`src/rtl/snake_pkg.sv`:
```
// Shared constants, cell/colour codes and FSM states for the snake pixel renderer.
// Optional feature macro used by the top: GRID_LINES_EN.
package snake_pkg;

  localparam int GRID_W  = 40;
  localparam int GRID_H  = 30;
  localparam int CELLS   = GRID_W * GRID_H;
  localparam int CELL_SH = 4;
  localparam int H_VIS   = 640;
  localparam int V_VIS   = 480;
  localparam int ADDR_W  = 11;

  typedef enum logic [1:0] {
    CELL_EMPTY = 2'd0,
    CELL_BODY  = 2'd1,
    CELL_HEAD  = 2'd2,
    CELL_FOOD  = 2'd3
  } cell_t;

  localparam logic [2:0] RGB_BLACK = 3'b000;
  localparam logic [2:0] RGB_BODY  = 3'b010;
  localparam logic [2:0] RGB_HEAD  = 3'b110;
  localparam logic [2:0] RGB_FOOD  = 3'b100;
  localparam logic [2:0] RGB_GRID  = 3'b001;

  typedef enum logic {
    ST_CLEAR = 1'b0,
    ST_RUN   = 1'b1
  } state_t;

  // y*40 + x without a multiplier: (y<<5) + (y<<3) + x
  function automatic logic [ADDR_W-1:0] cell_addr(input logic [5:0] x, input logic [4:0] y);
    logic [ADDR_W-1:0] yy;
    yy = {6'd0, y};
    return (yy << 5) + (yy << 3) + {5'd0, x};
  endfunction

endpackage

```
`src/rtl/snake_board_ram.sv`:
```
// 1200x2 simple dual-port board memory: one write port, one read-first registered read port.
module snake_board_ram
  import snake_pkg::*;
(
  input  logic              clk,
  input  logic              we,
  input  logic [ADDR_W-1:0] waddr,
  input  logic [1:0]        wdata,
  input  logic              re,
  input  logic [ADDR_W-1:0] raddr,
  output logic [1:0]        rdata
);

  logic [1:0] mem [0:CELLS-1];

  // Read samples the array before this cycle's write lands, so a collision returns old data.
  always_ff @(posedge clk) begin
    if (we) mem[waddr] <= wdata;
    if (re) rdata <= mem[raddr];
  end

endmodule

```
`src/rtl/snake_pixel_render.sv`:
```
// Pixel stage after the VGA counters: board lookup, colour map, sync delay, board clear sequencer.
// Optional feature macro: GRID_LINES_EN (blue grid lines over empty visible cells).
module snake_pixel_render
  import snake_pkg::*;
(
  input  logic       clk,
  input  logic       rst_n,
  input  logic       pix_en,
  input  logic [9:0] h_count,
  input  logic [9:0] v_count,
  input  logic       hs_in,
  input  logic       vs_in,
  input  logic       clr_req,
  input  logic       wr_en,
  input  logic [5:0] wr_x,
  input  logic [4:0] wr_y,
  input  logic [1:0] wr_data,
  output logic       clr_busy,
  output logic       HS,
  output logic       VS,
  output logic       R,
  output logic       G,
  output logic       B
);

  state_t            state;
  logic [ADDR_W-1:0] clr_cnt;

  logic              ram_we;
  logic [ADDR_W-1:0] ram_waddr;
  logic [1:0]        ram_wdata;

  logic              vis_now;
  logic [ADDR_W-1:0] rd_addr_now;
  logic [ADDR_W-1:0] rd_addr1;
  logic              vis1, vis2, hs1, hs2, vs1, vs2;
  logic [1:0]        cell2;
  logic [2:0]        pix_rgb;
`ifdef GRID_LINES_EN
  logic              grid1, grid2;
`endif

  always_ff @(posedge clk) begin
    if (!rst_n) begin
      state    <= ST_CLEAR;
      clr_cnt  <= '0;
      clr_busy <= 1'b1;
    end else begin
      case (state)
        ST_CLEAR: begin
          if (clr_req) begin
            clr_cnt <= '0;
          end else if (clr_cnt == ADDR_W'(CELLS - 1)) begin
            state    <= ST_RUN;
            clr_busy <= 1'b0;
            clr_cnt  <= '0;
          end else begin
            clr_cnt <= clr_cnt + 1'b1;
          end
        end
        default: begin
          if (clr_req) begin
            state    <= ST_CLEAR;
            clr_cnt  <= '0;
            clr_busy <= 1'b1;
          end
        end
      endcase
    end
  end

  // The clear sequencer owns the write port; game writes are dropped until it finishes.
  always_comb begin
    ram_we    = 1'b0;
    ram_waddr = clr_cnt;
    ram_wdata = CELL_EMPTY;
    if (state == ST_CLEAR) begin
      ram_we = 1'b1;
    end else if (wr_en && (wr_x < 6'(GRID_W)) && (wr_y < 5'(GRID_H))) begin
      ram_we    = 1'b1;
      ram_waddr = cell_addr(wr_x, wr_y);
      ram_wdata = wr_data;
    end
  end

  assign vis_now     = (h_count < 10'(H_VIS)) && (v_count < 10'(V_VIS));
  assign rd_addr_now = vis_now ? cell_addr(6'(h_count >> CELL_SH), 5'(v_count >> CELL_SH)) : '0;

  snake_board_ram u_ram (
    .clk   (clk),
    .we    (ram_we),
    .waddr (ram_waddr),
    .wdata (ram_wdata),
    .re    (pix_en),
    .raddr (rd_addr1),
    .rdata (cell2)
  );

  always_comb begin
    pix_rgb = RGB_BLACK;
    if (vis2 && !clr_busy) begin
      case (cell_t'(cell2))
        CELL_BODY: pix_rgb = RGB_BODY;
        CELL_HEAD: pix_rgb = RGB_HEAD;
        CELL_FOOD: pix_rgb = RGB_FOOD;
        default: begin
`ifdef GRID_LINES_EN
          if (grid2) pix_rgb = RGB_GRID;
`endif
        end
      endcase
    end
  end

  always_ff @(posedge clk) begin
    if (!rst_n) begin
      vis1     <= 1'b0;
      vis2     <= 1'b0;
      hs1      <= 1'b1;
      hs2      <= 1'b1;
      vs1      <= 1'b1;
      vs2      <= 1'b1;
      rd_addr1 <= '0;
      HS       <= 1'b1;
      VS       <= 1'b1;
      R        <= 1'b0;
      G        <= 1'b0;
      B        <= 1'b0;
`ifdef GRID_LINES_EN
      grid1    <= 1'b0;
      grid2    <= 1'b0;
`endif
    end else if (pix_en) begin
      vis1      <= vis_now;
      hs1       <= hs_in;
      vs1       <= vs_in;
      rd_addr1  <= rd_addr_now;
      vis2      <= vis1;
      hs2       <= hs1;
      vs2       <= vs1;
      HS        <= hs2;
      VS        <= vs2;
      {R, G, B} <= pix_rgb;
`ifdef GRID_LINES_EN
      grid1     <= (h_count[3:0] == 4'd0) || (v_count[3:0] == 4'd0);
      grid2     <= grid1;
`endif
    end
  end

endmodule
```
`config.mk`:
```
export PLATFORM = ihp-sg13g2
export DESIGN_NAME = snake_pixel_render
export DESIGN_NICKNAME = d
export VERILOG_FILES = /design/src/rtl/snake_pkg.sv /design/src/rtl/snake_board_ram.sv /design/src/rtl/snake_pixel_render.sv
export SDC_FILE = /design/constraint.sdc
export NUM_CORES = 2
export LEC_CHECK = 0
export BUFFER_PORTS_ARGS = -buffer_cell sg13g2_buf_4
export CAP_MARGIN = 15
export CORE_MARGIN = 20
export CORE_UTILIZATION = 42
export CTS_CLUSTER_DIAMETER = 80
export DETAILED_ROUTE_END_ITERATION = 16
export GPL_TIMING_DRIVEN = 1
export PLACE_DENSITY = 0.56
export SYNTH_ARGS = -nofsm -noshare
export SYNTH_HDL_FRONTEND = slang
export SYNTH_SLANG_ARGS = --single-unit
export TNS_END_PERCENT = 100
```
`constraint.sdc`:
```
create_clock -name clk -period 5.8 [get_ports clk]
set_clock_uncertainty 0.15 [all_clocks]
set_input_delay 0 -clock clk [delete_from_list [all_inputs] [get_ports clk]]
set_output_delay 0 -clock clk [all_outputs]
set_load 0.02 [all_outputs]
```
==> reports/results.tsv <==
stage	metric	value	unit
routing	wl_metal4	16900	um
yosys	yosys.area.top_type_share	53.0	%
cts	clk_pin_slew	30	ps
final_layout	n_fill_cell	28600	
yosys	synthCells	9046	
power_and_ir_drop	clkPwrFrac	39.1	%
timing	tightest_slew	1270	ps
yosys	yosys.area.top_type	dfrbpq_1	
final_layout	nets	12200	
setup_path	rr_startpoint	state$_SDFF_PN0_	
timing	fin_setup_tns	0	ps
placement	dpl_cell_area	240000	um^2
cts	cts_max_level	6	
yosys	yosys_register_bits	2436	
power_and_ir_drop	switching_share	15.1	%
routing	metal2Wirelength	280000	um
global_route	antenna_found_initial	24	
timing	drv_fanout	4	
cts	clk_latency	500	ps
final_layout	instances_no_fill	12200	
timing	setup_viol	0	
yosys	synth_cell_types	38	
power_and_ir_drop	power.leakage	18500	nW
power_and_ir_drop	p_comb_share	2.3	%
placement	dp_hpwl	441000	um
setup_path	critPathMaxFanout	8	
timing	rsz0062_at_grt	no	
yosys	netlist_top_cells_area	dfrbpq_1 53%, mux2_1 20%, mux4_1 10%	
hold_path	worstHoldPathType	reg -> reg	
routing	wl_metal3	269000	um
hold_path	whs_path_depth	2	
setup_path	crit_arrival	4350	ps
setup_path	rrSetupSlack	1670	ps
setup_path	end_kind	flip-flop	
die	start_util	42.4	%
setup_path	required	6020	ps
power_and_ir_drop	irDropWorstVdd	5.10	mV
yosys	ys.warnings.count	1	
setup_path	worstRegToRegCells	10	
setup_path	cp-startpoint	state$_SDFF_PN0_	
yosys	avgSynthCellArea	24.9	um^2
die	die_area	596000	um^2
timing	fin_crit_sh	71.3	%
yosys	synth.cell_area	225000	um^2
timing	period_minus_slack	4130	ps
cts	cts_buffers	381	
die	well_tap_count	0	
setup_path	cp-start-kind	flip-flop	
routing	drt_wl_total	567000	um
die	core_area	531000	um^2
timing	finalMaxSlewViolations	0	
die	fp.dieW	772	um
run_status	violations	fanout limit	
flow_run	cap_violations	0	
routing	drt_iter0_drc	4753	
routing	first_pass_iters	6	
placement	port_buffers	36	
routing	via_count	79300	
cts	cts_sinks	2436	
routing	drc	0	
global_route	groute.usage.overall	11.8	%
global_route	grt_max_degree	17	
global_route	grt_overflow	0	
timing	fmax	242	MHz
timing	slew_headroom	49.2	%
final_layout	area_growth	15.3	%
cts	postCtsSetupBuffers	0	
routing	viasPerCell	6.50	
yosys	ys_seq_area_share	53.0	%
routing	drtAntennaViolNets	0	
final_layout	seq_area	119000	um^2
yosys	ys.flop_type	dfrbpq_1	
power_and_ir_drop	p_sw	5.88	mW
cts	clk_path_buf_depth	4	
final_layout	fin_area	259000	um^2
final_layout	drive_gt1_share	7.67	%
run_status	status	finished, violations left	
routing	wl_per_cell	46.5	um
setup_path	r2r-end	u_ram.mem[998][1]$_DFFE_PP_	
cts	cts_tree	done	
power_and_ir_drop	p_per_area	150	nW/um^2
power_and_ir_drop	seq_power_share	58.6	%
die	io_pins	46	
placement	gp_congestion	0.482	
final_layout	finish.utilization	48.9	%
cts	ctsResizeCount	0	
cts	cts-root-buf	buf_16	
hold_path	hold_start	G$_SDFFE_PN0P_	
die	die_h	772	um
setup_path	critPathKind	reg -> reg	
global_route	first_global_vias	85100	
hold_path	worstHoldEndpoint	G$_SDFFE_PN0P_	
final_layout	multi_input_area	93300	um^2
global_route	grt_pass1_wl	784000	um
power_and_ir_drop	intPower	33.0	mW
timing	hold_viol_final	0	
die	fp-row-count	192	
placement	placedCellCount	11700	
## synth_stat cells (31+ instances only)
cell      number
mux4_1       614
a221oi_1      58
nand4_1      177
buf_2        231
nand3_1      406
dfrbpq_1    2436
nor2b_1       31
buf_8        142
mux2_1      2503
nand2_1      478
o21ai_1      142
nor2_1       177
nand2b_1     113
nand2_2       82
buf_4        159
a21oi_1       77
a22oi_1       73
nor3_1        65
and2_1        66
buf_1        502
nor3_2       312
## metrics by stage
step / total power [mW] / hold slack (ps) / setup slack, ps
global placement: 23.8 / 62.4 / 1490
floorplan: 23.6 / -26.1 / 3690
detailed placement: 23.8 / 54.6 / 1620
CTS: 38.9 / 22.2 / 1590
global route: 39.6 / 72.5 / 1360
finish: 38.9 / 157 / 1670
## layout by cell type (no fill, tap or decap), types with 6 or more instances in the layout
cell type,synthesis,routed
a21o_1,25,25
a21oi_1,77,77
a221oi_1,58,58
a22oi_1,73,73
and2_1,66,66
and3_1,8,8
and4_1,10,10
buf_1,502,1168
buf_16,17,391
buf_2,231,67
buf_4,159,51
dfrbpq_1,2436,2436
dlygate4sd3_1,0,66
inv_1,28,38
inv_2,0,6
mux2_1,2503,2503
mux4_1,614,614
nand2_1,478,478
nand2_2,82,82
nand2b_1,113,113
nand3_1,406,406
nand3b_1,10,10
nand4_1,177,177
nor2_1,177,177
nor2b_1,31,31
nor3_1,65,65
nor3_2,312,312
nor4_1,16,16
nor4_2,12,12
o21ai_1,142,142
or2_1,28,28
or3_1,6,6
or4_1,6,6
tiehi,1,2436
xnor2_1,18,18
xor2_1,9,9
## logic make-up after synthesis
kind of cell | synth area share (%)
and+or+nand+nor | 8.94
muxes | 30.6
other | 0.00645
AOI/OAI and AO/OA | 1.78
DFF | 53.0
xor gates and xnor gates | 0.174
buffers and inverters | 5.48
## power by group through the flow
stage / sequential, mW / combinational [mW] / clock, mW
floorplan: 23.0 / 0.641 / 0
global placement: 23.0 / 0.847 / 0
detailed placement: 23.0 / 0.845 / 0
CTS: 22.8 / 0.877 / 15.2
global route: 22.8 / 0.977 / 15.9
finish: 22.8 / 0.911 / 15.2
## what timing repair did
action	4_1_cts	5_1_grt
endpoints found under the setup margin	0	0
hold buffers	66	0
hold endpoints to repair	98	0
## flip-flops by register name, summed over array words and instances (netlist names)
signal / flops
vis2: 1
G: 1
clr_cnt: 11
R: 1
hs1: 1
vs2: 1
vis1: 1
state: 1
vs1: 1
clr_busy: 1
VS: 1
rd_addr1: 11
u_ram.mem: 2400
hs2: 1
u_ram.rdata: 2
HS: 1
## how the worst max path moves through the flow
stage / end
final: u_ram.mem[998][1]$_DFFE_PP_
after detailed placement: u_ram.mem[996][0]$_DFFE_PP_
after CTS: u_ram.mem[996][0]$_DFFE_PP_
after global placement: u_ram.mem[996][0]$_DFFE_PP_
after global routing: u_ram.mem[993][1]$_DFFE_PP_
after floorplan: u_ram.mem[80][0]$_DFFE_PP_
## critical path, cell delays in order (launching register included)
cell      delay [ps]
dfrbpq_1         230
and2_1           150
nand3_1          240
nand2_1           90
o21ai_1          200
nor2_1           180
nand3_1          910
nor2_1          1070
buf_2            370
nand4_1          210
mux2_1           180
## metal layers
| layer | global-route usage [%] | vias up | share of wire (%) |
|---|---|---|---|
| Metal2 | 26.6 | 38000 | 49 |
| Metal3 | 20.5 | 1646 | 47 |
| Metal5 | 0.101 | - | 0.31 |
| Metal4 | 0.503 | 75 | 3.0 |
| Metal1 | - | 39600 | - |
## area by class of cell
cell class / count / share of cell area [%]
Inverter: 28 / 0.0588
Antenna cell: 2 / 0.00420
Tie cell: 2437 / 6.82
Timing Repair Buffer: 1352 / 4.20
Sequential cell: 2436 / 46.0
Clock inverter: 19 / 0.0504
Clock buffer: 396 / 6.88
Multi-Input combinational cell: 5529 / 36.0
Note: power is estimated with default switching activity, not from simulation.
